[src/rtl/fetch_pq.sv]
// fetch_pq: fetch stage holding the PC and buffering {pc, instr} pairs in a DEPTH-entry prefetch queue.
// Ports: clk, reset (sync, active-high); PCSrc_F/PCBranch_F redirect; imem_addr_F/imem_req_F/imem_data_F
// instruction memory side; instr_D/pc_D/valid_D/ready_D decode handshake; count queue occupancy.
// Optional FETCH_PERF_CNT_EN adds saturating perf_fetched, perf_redirects, perf_stall counters.
module fetch_pq #(
  parameter int N = 64,
  parameter int W = 32,
  parameter int DEPTH = 4,
  parameter logic [N-1:0] RESET_PC = '0
) (
  input  logic                       clk,
  input  logic                       reset,
  input  logic                       PCSrc_F,
  input  logic [N-1:0]               PCBranch_F,
  output logic [N-1:0]               imem_addr_F,
  output logic                       imem_req_F,
  input  logic [W-1:0]               imem_data_F,
  output logic [W-1:0]               instr_D,
  output logic [N-1:0]               pc_D,
  output logic                       valid_D,
  input  logic                       ready_D,
`ifdef FETCH_PERF_CNT_EN
  output logic [31:0]                perf_fetched,
  output logic [31:0]                perf_redirects,
  output logic [31:0]                perf_stall,
`endif
  output logic [$clog2(DEPTH+1)-1:0] count
);
  localparam int AW = $clog2(DEPTH);
  localparam int CW = $clog2(DEPTH+1);
  logic [N-1:0] pc;
  logic [N-1:0] pc_mem [DEPTH];
  logic [W-1:0] ins_mem [DEPTH];
  logic [AW-1:0] rd, wr;
  logic pop, push;
  assign imem_addr_F = pc;
  assign valid_D = count != '0;
  assign pop = valid_D & ready_D;
  // a pop frees a slot in the same cycle, so a full queue still fetches at full rate
  assign imem_req_F = !reset & !PCSrc_F & ((count < CW'(DEPTH)) | pop);
  assign push = imem_req_F;
  // head entry is held untouched while empty, so these outputs stay stable
  assign instr_D = ins_mem[rd];
  assign pc_D = pc_mem[rd];
  always_ff @(posedge clk)
    if (push) begin
      pc_mem[wr] <= pc;
      ins_mem[wr] <= imem_data_F;
    end
  always_ff @(posedge clk)
    if (reset) begin
      pc <= RESET_PC;
      rd <= '0;
      wr <= '0;
      count <= '0;
    end else if (PCSrc_F) begin
      pc <= {PCBranch_F[N-1:2], 2'b00};
      rd <= '0;
      wr <= '0;
      count <= '0;
    end else begin
      if (push) begin
        wr <= wr + AW'(1);
        pc <= pc + N'(4);
      end
      if (pop) rd <= rd + AW'(1);
      count <= count + CW'(push) - CW'(pop);
    end
`ifdef FETCH_PERF_CNT_EN
  always_ff @(posedge clk)
    if (reset) begin
      perf_fetched <= '0;
      perf_redirects <= '0;
      perf_stall <= '0;
    end else begin
      if (push && !(&perf_fetched)) perf_fetched <= perf_fetched + 32'd1;
      if (PCSrc_F && !(&perf_redirects)) perf_redirects <= perf_redirects + 32'd1;
      if (count == CW'(DEPTH) && !pop && !(&perf_stall)) perf_stall <= perf_stall + 32'd1;
    end
`endif
endmodule

[config.mk]
export PLATFORM = ihp-sg13g2
export DESIGN_NAME = fetch_pq
export DESIGN_NICKNAME = d
export VERILOG_FILES = /design/src/rtl/fetch_pq.sv
export SDC_FILE = /design/constraint.sdc
export NUM_CORES = 1
export LEC_CHECK = 0
export BUFFER_PORTS_ARGS = -buffer_cell sg13g2_buf_2
export CAP_MARGIN = 15
export CORE_AREA = 22 22 337 246
export DETAILED_ROUTE_END_ITERATION = 10
export DIE_AREA = 0 0 359 268
export GPL_TIMING_DRIVEN = 0
export PLACE_DENSITY = 0.81
export SKIP_CTS_REPAIR_TIMING = 1
export SLEW_MARGIN = 40
export SYNTH_ARGS = -nofsm -noshare
export SYNTH_HDL_FRONTEND = slang
export SYNTH_SLANG_ARGS = --single-unit
[constraint.sdc]
create_clock -name clk -period 3.7 [get_ports clk]
set_clock_uncertainty 0.2 [all_clocks]
set_input_delay 0.37 -clock clk [delete_from_list [all_inputs] [get_ports clk]]
set_output_delay 0.37 -clock clk [all_outputs]
set_load 0.05 [all_outputs]
Word-level counts from Yosys, hierarchy flattened --
Memory sizes are Yosys's and may differ from the RTL's. A register that Yosys moved wholly into a read port is not among the register bits. Cells that the tools add are included.
Storage, ports and cells: word-level logic and storage cells 30, input port bits 100, register bits 71, memories 2, memory bits (writable) 384
Cells by class: bitwise operators 4, $add $sub $neg 5, magnitude comparators 1, mux-type cells 8, reductions and logical operators 5
Memories:
- pc_mem | depth 4, width 64, rd ports 1, clocked after memory_dff 1, wr ports 1, line 32 | logic [N-1:0] pc_mem [DEPTH];
- ins_mem | depth 4, width 32, rd ports 1, clocked after memory_dff 1, wr ports 1, line 33 | logic [W-1:0] ins_mem [DEPTH];
Operators with widths (number):
- two-way mux 64 bit | 2
- adder 64 x 3 -> 64 bit, second input constant | 1
- two-way mux 2 bit | 4
- adder 2 x 1 -> 2 bit, second input constant | 2
- adder 3 x 1 -> 3 bit | 1
- bitwise AND 1 bit | 3
- less-than comparator 3 bit, second input constant | 1
- nonzero test 3 bit | 1
- subtractor 3 x 1 -> 3 bit | 1
- logical NOT 1 bit | 2
- two-way mux 1 bit | 2
- nonzero test 2 bit | 1
- OR reduction 2 bit | 1
- OR 1 bit | 1

Logic depth before layout (Yosys ltp) --
Gate-level depths: netlist of run 1.
depth in word-level cells 6, gate-level depth with buffers 11, depth with buffers taken out 7

Worst setup path after synthesis of run 1 --
OpenSTA, ideal clock, no wires.
path kind register to register, from register pc[9], in the netlist imem_addr_F[9], to register pc[62], in the netlist imem_addr_F[62], arrival time 1.588 ns, data required time 3.378 ns, cell stages (with the launch flop) 12, setup slack 1.789 ns, library setup time 0.122 ns, period minus slack after synthesis 1.911 ns, cell sequence dfrbpq_1 -> buf_8 -> and3_2 -> buf_8 -> nand4_1 -> buf_4 -> nor4_2 -> buf_8 -> buf_4 -> nand4_1 -> xor2_1 -> a21oi_2
Between the ends: cells in the longest elaborated chain, start to end 3
RTL lines:
- from (decl) | line 31 | logic [N-1:0] pc;
- from (signal assigned) | line 57 | pc <= {PCBranch_F[N-1:2], 2'b00};
- from (signal assigned) | line 64 | pc <= pc + N'(4);
- adder 64 x 3 -> 64 bit | line 64
- two-way mux 64 bit | line 62 | if (push) begin
- two-way mux 64 bit | line 56 | end else if (PCSrc_F) begin
Every way passes these cells. The select of a mux whose other input is x is not followed. A chain may end at the register's enable or synchronous reset.

==> results of run 1 <==
[cell families after synthesis]
logic type	synth area share
multiplexers	0.272
flip-flops	0.577
AND/OR/NAND/NOR	0.0515
buffers and inverters	0.0507
AO/OA/AOI/OAI	0.0280
XOR/XNOR	0.0195
other	0.000383
[stage by stage]
| step | hold slack [ns] | setup slack [ns] | area, um^2 |
|---|---|---|---|
| 5_1_grt | 0.00594 | 0.605 | 47100 |
| 6_report | 0.0601 | 0.726 | 47100 |
| 3_3_place_gp | 0.0734 | 1.32 | 43500 |
| 2_1_floorplan | 0.0622 | 1.79 | 41200 |
| 3_5_place_dp | 0.0816 | 0.950 | 44200 |
| 4_1_cts | 0.00665 | 0.702 | 47100 |
[critical path: cells and delay by family (launching register included)]
kind | cells | cell delay, ns
buffers and inverters | 6 | 1.58
DFF | 1 | 0.16
muxes | 1 | 0.39
[metal layers]
| metal | track usage | vias to the layer above |
|---|---|---|
| Metal1 | - | 7045 |
| Metal2 | 0.262 | 6494 |
| Metal3 | 0.190 | 216 |
| Metal4 | 0.00171 | 4 |
| Metal5 | 0 | - |
[state kept, by name (all words and copies together), names as in the netlist, named ones only]
register and cells:
imem_addr_F 62, pc_mem 248, rd 2, count 3, ins_mem 128, wr 2
[final cells by class]
cell class	count	area, um^2
fill	3073	23100
sequential	447	21900
multi-input combinational	828	14100
tie	451	3270
timing repair buffer	351	3010
clock buffer	65	2950
buffer	185	1880
inverter	7	39.9
clock inverter	1	5.44
[placed cells by master (no fill, tap or decap), drive strengths merged, types with 31 or more instances in the layout]
| cell type | instances |
|---|---|
| nand4 | 31 |
| tiehi | 447 |
| nand2 | 41 |
| a21oi | 54 |
| mux2 | 372 |
| buf | 601 |
| o21ai | 49 |
| dfrbpq | 447 |
| xor2 | 43 |
| mux4 | 94 |
[power groups by stage]
stage                     Clock [W]  Combinational, W  Sequential, W
after detailed placement          0           0.00128        0.00726
after floorplan                   0          0.000854        0.00728
after CTS                   0.00395           0.00129        0.00721
after global routing        0.00409           0.00138        0.00724
final                       0.00393           0.00129        0.00721
after global placement            0           0.00125        0.00724
[worst min-delay path by stage]
stage	start	endpoint	slack, ns	depth (start not counted)
finish	PCBranch_F[63]	imem_addr_F[63]$_SDFFE_PP0P_	0.06	3
global route	PCBranch_F[63]	imem_addr_F[63]$_SDFFE_PP0P_	0.006	3
CTS	PCBranch_F[63]	imem_addr_F[63]$_SDFFE_PP0P_	0.007	3
detailed placement	pc_mem[1][2]$_DFFE_PP_	pc_mem[1][2]$_DFFE_PP_	0.08	2
global placement	pc_mem[2][2]$_DFFE_PP_	pc_mem[2][2]$_DFFE_PP_	0.07	2
floorplan	pc_mem[1][2]$_DFFE_PP_	pc_mem[1][2]$_DFFE_PP_	0.06	2
==> metrics.txt, run 1 <==
Synth Instances 1469; layout cell share with drive strength beyond 1 0.182; Die Height 268 um; Yosys reg bits 447; Synth Flop Type dfrbpq_1; Clock Power Share 0.316; Gate power share 0.104; HPWL Detailed 66600 um; Metal4 routed WL 1500 um; Worst-Margin Slew 0.520 ns; clock tree buffer depth 3; top cells by count, synth dfrbpq_1, mux2_1, buf_1; Initial DRC Count 649; Post-Route Setup TNS 0 ns; Crit Path Category reg -> out; Die ar. 0.0962 mm^2; most frequent CP cell buf_1; most common cell in the synthesized netlist dfrbpq_1; static leakage power 1790 nW; Ports 265; fin nets 2436; WL final 83900 um; Area Growth Syn to Fin 24.3%; Final period util 0.804; WL Metal3 38900 um; GP Congestion 0.544; worst reg2reg path endpoint imem_addr_F[63]$_SDFFE_PP0P_; CP max stage delay 0.46 ns; Tap Cells 0; R2R Setup Slk 1.01 ns; Metal2 wire length 43500 um; Period minus WS final 2.97 ns; Vias/cell 5.89; max cap viols 0; Root Buffer buf_16; max-fanout violation count 0; Post-Synthesis Cell Area 0.0379 mm^2; initial antenna violation count 0; crit end category output pin; Horiz. Die Dim 359 um; total CTS buffers 65; Worst Hold Class in -> reg; peak supply drop 4710 uV; top fanout value on the critical path 8; Worst-path clk slew 0.02 ns; synth top area cells dfrbpq_1, mux2_1, mux4_1, buf_1, xor2_1; Port Buffers 255; CP required 3.13 ns; CP arrival 2.40 ns; end point of the critical path pc_D[36]; Fin. Hold Viols 0; part of the Yosys area used for sequential elements 0.577; mean area per synthesized cell 25.8 um^2; power density cells 264 mW/mm^2; antenna diode count 0; total power 0.0124 W; WL/cell 35.9 um; P_sw 0.00227 W; H-tree levels 3; vias in the first global route 15000; post-synth top area cell dfrbpq_1; dpl cells 2269; Worst path slowest cell buf_1; CORE AREA 0.0702 mm^2; Cell Chain, Critical Path buf_1, buf_1, buf_1, buf_1, buf_1, mux4_1, buf_2; Sw Ratio 0.182; Clock Latency Late Sink 0.29 ns; worst reg2reg path depth 13; Cell Count, Final, Fillers Out 2335; final cell utilization of the core 0.671; fmax 336 MHz; CP Launch Type register; share of the synthesized area in the top cell type 0.577; 1st-pass router iterations 5; Rel. slew slack 0.793; Rows 59; largest net degree at the start of global routing 9; top layer in use Metal5; Slew Viols, Final 0; GRT Total Usage 0.112; Syn. warnings 1; clock sinks 447; Initial Util 0.540; Seq pwr share 0.580; RSZ-0062 raised after global routing false; post-route ant nets 0; via count 13800; CTS tree done; post-synthesis cell type count 37; first-pass GRT wire length 122000 um; GRT overflow 0; Final Setup Violations 0; worst reg2reg startpoint imem_addr_F[9]$_SDFFE_PP0P_; drt drc 0; internal power 0.0102 W; status complete, no violations
Note: power is estimated with default switching activity, not from simulation.
==> run 2: changes to the inputs <==
--- a/config.mk
+++ b/config.mk
@@ -5,11 +5,12 @@
 export SDC_FILE = /design/constraint.sdc
 export NUM_CORES = 1
 export LEC_CHECK = 0
+export ABC_AREA = 1
 export BUFFER_PORTS_ARGS = -buffer_cell sg13g2_buf_2
 export CAP_MARGIN = 15
-export CORE_AREA = 22 22 337 246
+export CORE_AREA = 22 22 342 249
 export DETAILED_ROUTE_END_ITERATION = 10
-export DIE_AREA = 0 0 359 268
+export DIE_AREA = 0 0 364 271
 export GPL_TIMING_DRIVEN = 0
 export PLACE_DENSITY = 0.81
 export SKIP_CTS_REPAIR_TIMING = 1
==> constraint.sdc (replaced) <==
create_clock -name clk -period 3 [get_ports clk]
set_clock_uncertainty 0.2 [all_clocks]
set_input_delay 0.3 -clock clk [delete_from_list [all_inputs] [get_ports clk]]
set_output_delay 0.3 -clock clk [all_outputs]
set_load 0.05 [all_outputs]
==> metrics.txt, run 2 <==
post-synthesis cell type count 34 (-8.1%); Final period util 1.03; Ports 265 (unchanged); vias in the first global route 20800 (+38%); internal power 0.0124 W (+22%); Worst-path clk slew 0.03 ns (about the same); Rel. slew slack 0.840 (+0.0471); Worst-Margin Slew 0.402 ns (-0.118 ns); clock sinks 447 (unchanged); most common cell in the synthesized netlist nand2_1; Final Setup Violations 8 (+8); post-route cell area 0.0493 mm^2 (+4.7%); WL/cell 31.8 um (-11%); part of the Yosys area used for sequential elements 0.562 (-0.0150); CP max stage delay 0.22 ns (-0.24 ns); Horiz. Die Dim 364 um (+1.4%); Fin. Hold Viols 0 (unchanged); Largest Register pc_mem; CP required 2.97 ns (-0.16 ns); final cell utilization of the core 0.692 (+0.0208); most frequent CP cell nor3_2; via count 21500 (+56%); Vias/cell 6.18 (+4.8%); dpl ws -0.457 ns (-1.41 ns); Clock Power Share 0.316 (about the same); Cell Chain, Critical Path nand3_1, buf_4, nor3_2, nand4_1, buf_2, nor3_2, nand4_1, buf_4, nor3_2, buf_8, nand4_1, buf_2, nor3_2, nand4_1, buf_2, nor3_2, buf_8, buf_16, nand2_2, nand2_2, nand3_1, nand3_1, a21oi_1; Synth Instances 2489 (+69%); Rows 59 (unchanged); CP arrival 3.04 ns (+0.64 ns); share of the synthesized area in the top cell type 0.562 (-0.0150); drt drc 0 (unchanged); Sw Ratio 0.201 (+0.0181); CTS tree done; P_sw 0.00311 W (+37%); fin nets 3577 (+47%); antenna diode count 0 (unchanged); top cells by count, synth nand2_1, o21ai_1, dfrbpq_1; total power 0.0155 W (+25%); max reg flops 248 (unchanged); Die Height 271 um (+1.1%); crit end category register; GRT Total Usage 0.142 (+0.0297); RSZ-0062 raised after global routing true; Worst Hold Class in -> reg; max-fanout violation count 0 (unchanged); mean area per synthesized cell 15.6 um^2 (-39%); Die ar. 0.0986 mm^2 (+2.5%); GRT overflow 0 (unchanged); Tap Cells 0 (unchanged); WL final 111000 um (+32%); Period minus WS final 3.08 ns; post-synth top area cell dfrbpq_1; total CTS buffers 65 (unchanged); Clock Latency Late Sink 0.29 ns (about the same); most frequent cells in the layout nand2_1, o21ai_1, tiehi; status finished with violations; GP Congestion 0.494 (-9.2%); static leakage power 1670 nW (-6.5%); Worst path slowest cell dfrbpq_2; peak supply drop 9470 uV (+100%); clock tree buffer depth 3 (unchanged); top fanout value on the critical path 8 (unchanged); Slew Viols, Final 0 (unchanged); synth top area cells dfrbpq_1, nand2_1, o21ai_1, a21oi_1, buf_1; CP Launch Type register; Initial DRC Count 1712 (+160%); fmax 325 MHz; layout cell share with drive strength beyond 1 0.115 (-0.0671); dpl cell area 0.0458 mm^2 (+3.7%); 1st-pass router iterations 5 (unchanged); post-route setup slack -0.0755 ns (-0.801 ns); Yosys reg bits 447 (unchanged); first-pass GRT wire length 160000 um (+31%); Initial Util 0.546 (+0.00612); Post-Synthesis Cell Area 0.0389 mm^2 (+2.7%); Crit Path Category reg -> reg; Area Growth Syn to Fin 26.7%; post-route ant nets 0 (unchanged); power density cells 315 mW/mm^2 (+19%); Root Buffer buf_16; initial antenna violation count 0 (unchanged); Synth Flop Type dfrbpq_1; max cap viols 0 (unchanged); largest net degree at the start of global routing 9 (unchanged); violated checks negative setup slack; Syn. warnings 1 (unchanged); Min Hold Slack 0.0419 ns (-0.0182 ns); HPWL Detailed 86500 um (+30%); Port Buffers 257 (+0.78%); commonest non-fill, non-tap cell in the layout nand2_1; H-tree levels 3 (unchanged); Seq pwr share 0.579 (about the same); CORE AREA 0.0713 mm^2 (+1.5%); Gate power share 0.104 (about the same)
[run 2: cell types whose count changed in the layout (fill, tap and decap cells not counted), sizes merged, moves of 16 or more]
| cell | previous run | this run |
|---|---|---|
| nand2 | 41 | 662 |
| mux4 | 94 | 0 |
| a21o | 4 | 25 |
| and2 | 19 | 2 |
| o21ai | 49 | 457 |
| mux2 | 372 | 0 |
| inv | 8 | 131 |
| buf | 601 | 761 |
| xor2 | 43 | 1 |
| nand4 | 31 | 15 |
| a22oi | 0 | 101 |
| nand2b | 2 | 22 |
| a21oi | 54 | 268 |
[run 2: critical path: cells and delay by family, from the launching register on]
family	cells	cell delay (ns)
AO/OA/AOI/OAI	1	0.07
buffers and inverters	8	0.91
flip-flops	1	0.22
AND/OR/NAND/NOR	14	1.52
[run 2: power groups by stage]
stage | logic (W) | clock network, W | registers [W]
after floorplan | 0.000954 | 0 | 0.00908
after global placement | 0.00150 | 0 | 0.00902
after detailed placement | 0.00159 | 0 | 0.00904
after CTS | 0.00160 | 0.00490 | 0.00898
after global routing | 0.00176 | 0.00509 | 0.00901
final | 0.00162 | 0.00491 | 0.00899
[run 2: path summary, 6_finish.rpt]
check | start | to | slack (ns) | cells after the start
worst max-delay path | imem_addr_F[3]$_SDFFE_PP0P_ | imem_addr_F[59]$_SDFFE_PP0P_ | -0.08 | 23
worst min-delay path | PCBranch_F[49] | imem_addr_F[49]$_SDFFE_PP0P_ | 0.04 | 3
worst max register to register | imem_addr_F[3]$_SDFFE_PP0P_ | imem_addr_F[59]$_SDFFE_PP0P_ | -0.08 | 23
worst min register to register | pc_mem[2][61]$_DFFE_PP_ | pc_mem[2][61]$_DFFE_PP_ | 0.09 | 2
[run 2: area by class of cell]
| class | count | area [um^2] |
|---|---|---|
| clock inverters | 1 | 5.44 |
| fillers | 3354 | 22000 |
| tie cells | 451 | 3270 |
| clock buffers | 65 | 2950 |
| flip-flops and latches | 447 | 21900 |
| multi-input cells | 1679 | 14600 |
| inverters | 130 | 722 |
| plain buffers | 230 | 1810 |
| repair buffers | 473 | 4100 |
[run 2: metal layers]
| metal | global-route usage | up-vias | routed length, um |
|---|---|---|---|
| Metal1 | - | 10200 | - |
| Metal2 | 0.349 | 9906 | 54200 |
| Metal3 | 0.211 | 1296 | 45400 |
| Metal4 | 0.0233 | 34 | 10700 |
| Metal5 | 0.000517 | - | 322 |
[run 2: logic make-up (layout without fill, tap and decap cells)]
kind of cell,Yosys count,count (layout),share of synthesized area
xor+xnor,19,19,0.00708
buf+inv,361,899,0.0650
simple gates,804,804,0.158
compound gates,856,856,0.207
flops,447,447,0.562
other cells,2,451,0.000373
[run 2: metrics by stage]
stage / TNS (ns) / instances
floorplan: 0 / 2938
global placement: -0.921 / 3195
detailed placement: -6.24 / 3371
CTS: -6.77 / 3437
global route: -1.41 / 3476
finish: -0.209 / 3476
==> run 3: changes to the inputs <==
--- a/config.mk
+++ b/config.mk
@@ -13,7 +13,6 @@
 export DIE_AREA = 0 0 364 271
 export GPL_TIMING_DRIVEN = 0
 export PLACE_DENSITY = 0.81
-export SKIP_CTS_REPAIR_TIMING = 1
 export SLEW_MARGIN = 40
 export SYNTH_ARGS = -nofsm -noshare
 export SYNTH_HDL_FRONTEND = slang
==> metrics.txt, run 3 (synthesis gave the netlist of run 2 again) <==
clock tree buffer depth 3 (unchanged); Worst-path clk slew 0.02 ns (about the same); fin nets 3598 (+0.59%); max cap viols 0 (unchanged); GP Congestion 0.494 (unchanged); WL Metal3 45400 um (+0.12%); CP Launch Type register; vias in the first global route 20900 (+0.42%); fmax 329 MHz (+1.3%); total power 0.0155 W (about the same); Root Buffer buf_16; CORE AREA 0.0713 mm^2 (unchanged); top layer in use Metal5; CTS tree done; total CTS buffers 65 (unchanged); Die Height 271 um (unchanged); WL/cell 31.8 um (-0.10%); Ports 265 (unchanged); WL final 111000 um (+0.50%); commonest non-fill, non-tap cell in the layout nand2_1; GRT Total Usage 0.142 (+0.000670); post-route setup slack -0.0359 ns (+0.0396 ns); Tap Cells 0 (unchanged); Initial DRC Count 1731 (+1.1%); Min Hold Slack 0.0477 ns (+0.00574 ns); hold depth 3 (unchanged); Fin. Hold Viols 0 (unchanged); Rows 59 (unchanged); crit end category output pin; worst reg2reg path depth 23 (unchanged); Worst-Margin Slew 0.398 ns (-0.00436 ns); final cell utilization of the core 0.693 (+0.00127); Final period util 1.01 (-0.0132); Final Setup Violations 1 (-7); Initial Util 0.546 (unchanged); drt drc 0 (unchanged); Horiz. Die Dim 364 um (unchanged); H-tree levels 3 (unchanged); first-pass GRT wire length 161000 um (+0.41%); via count 21600 (+0.73%); Port Buffers 257 (unchanged); Worst Hold Class in -> reg; RSZ-0062 raised after global routing true; Metal2 wire length 54600 um (+0.63%); static leakage power 1670 nW (-0.36%); HPWL Detailed 86500 um (unchanged); CP arrival 2.54 ns (-0.50 ns); 1st-pass router iterations 5 (unchanged); Area Growth Syn to Fin 27.0%; layout cell share with drive strength beyond 1 0.112 (-0.00355); top fanout value on the critical path 4 (-4); largest net degree at the start of global routing 9 (unchanged); initial antenna violation count 0 (unchanged); Largest Register pc_mem; Die ar. 0.0986 mm^2 (unchanged); antenna diode count 0 (unchanged); Slew Viols, Final 0 (unchanged); violated checks negative setup slack; most frequent cells in the layout nand2_1, o21ai_1, tiehi; post-route ant nets 0 (unchanged); peak supply drop 9460 uV (-0.16%); Rel. slew slack 0.841 (+0.00174); max reg flops 248 (unchanged); max-fanout violation count 0 (unchanged); power density cells 314 mW/mm^2 (about the same); GRT overflow 0 (unchanged); Vias/cell 6.19 (+0.13%); CP required 2.50 ns (-0.47 ns); Clock Latency Late Sink 0.29 ns (about the same); Crit Path Category reg -> out; Metal4 routed WL 10800 um (+0.70%); status finished with violations; clock sinks 447 (unchanged); Period minus WS final 3.04 ns (-0.0396 ns)
run 3: changes by cell type in the layout (fill, tap and decap cells not counted), sizes merged:
cell / delta
dlygate4sd3: +5
buf: +16
run 3: per-layer routing:
layer	vias up	GRT usage
Metal1	10300	-
Metal5	-	0.00110
Metal3	1276	0.211
Metal2	10000	0.351
Metal4	44	0.0242
run 3: power breakdown:
part | switching [W] | internal (W) | total [W]
registers | 0.000199 | 0.00879 | 0.00899
logic | 0.00116 | 0.000476 | 0.00164
clock network | 0.00176 | 0.00315 | 0.00491
run 3: critical path, cell delays in order (launching register included):
cell and delay (ns):
dfrbpq_2 0.21, buf_1 0.08, buf_1 0.07, buf_1 0.07
buf_1 0.07, buf_1 0.06, buf_1 0.06, buf_1 0.06
buf_1 0.08, buf_1 0.08, buf_1 0.07, buf_1 0.07
buf_1 0.06, buf_1 0.07, buf_1 0.07, buf_1 0.06
buf_1 0.08, buf_1 0.07, buf_1 0.07, buf_1 0.08
buf_1 0.07, buf_1 0.08, buf_1 0.08, buf_1 0.08
buf_1 0.08, buf_1 0.07, buf_1 0.09, buf_2 0.16
run 3: what timing repair did:
action / CTS / global route
hold buffers: 10 / 1
endpoints found under the hold margin: 18 / 1
resized for setup: 11 / 16
pin swaps: 8 / 15
setup buffers: 9 / 41
endpoints found under the setup margin: 26 / 34
run 3: final cells by class:
type	instances	area (um^2)
inverter	130	720
tie	451	3270
multi-input combinational	1679	14600
sequential	447	21900
clock inverter	1	5.44
buffer	230	1790
timing repair buffer	494	4240
fill	3355	21900
clock buffer	65	2950
run 3: final timing paths:
kind              slack, ns                        start                      endpoint
setup / recovery      -0.04  imem_addr_F[2]$_SDFFE_PP0P_                imem_addr_F[2]
setup reg to reg       0.06  imem_addr_F[2]$_SDFFE_PP0P_  imem_addr_F[59]$_SDFFE_PP0P_
hold reg to reg        0.09     ins_mem[1][18]$_DFFE_PP_      ins_mem[1][18]$_DFFE_PP_
hold / removal         0.05              imem_data_F[30]      ins_mem[2][30]$_DFFE_PP_
run 3: metrics by stage:
| step | setup slack (ns) | instances | instance area, um^2 | TNS, ns |
|---|---|---|---|---|
| global route | -0.222 | 3497 | 49400 | -0.348 |
| floorplan | 0.259 | 2938 | 42200 | 0 |
| global placement | -0.126 | 3195 | 44500 | -0.921 |
| detailed placement | -0.457 | 3371 | 45800 | -6.24 |
| finish | -0.0359 | 3497 | 49400 | -0.0359 |
| CTS | -0.00866 | 3456 | 49100 | -0.00866 |
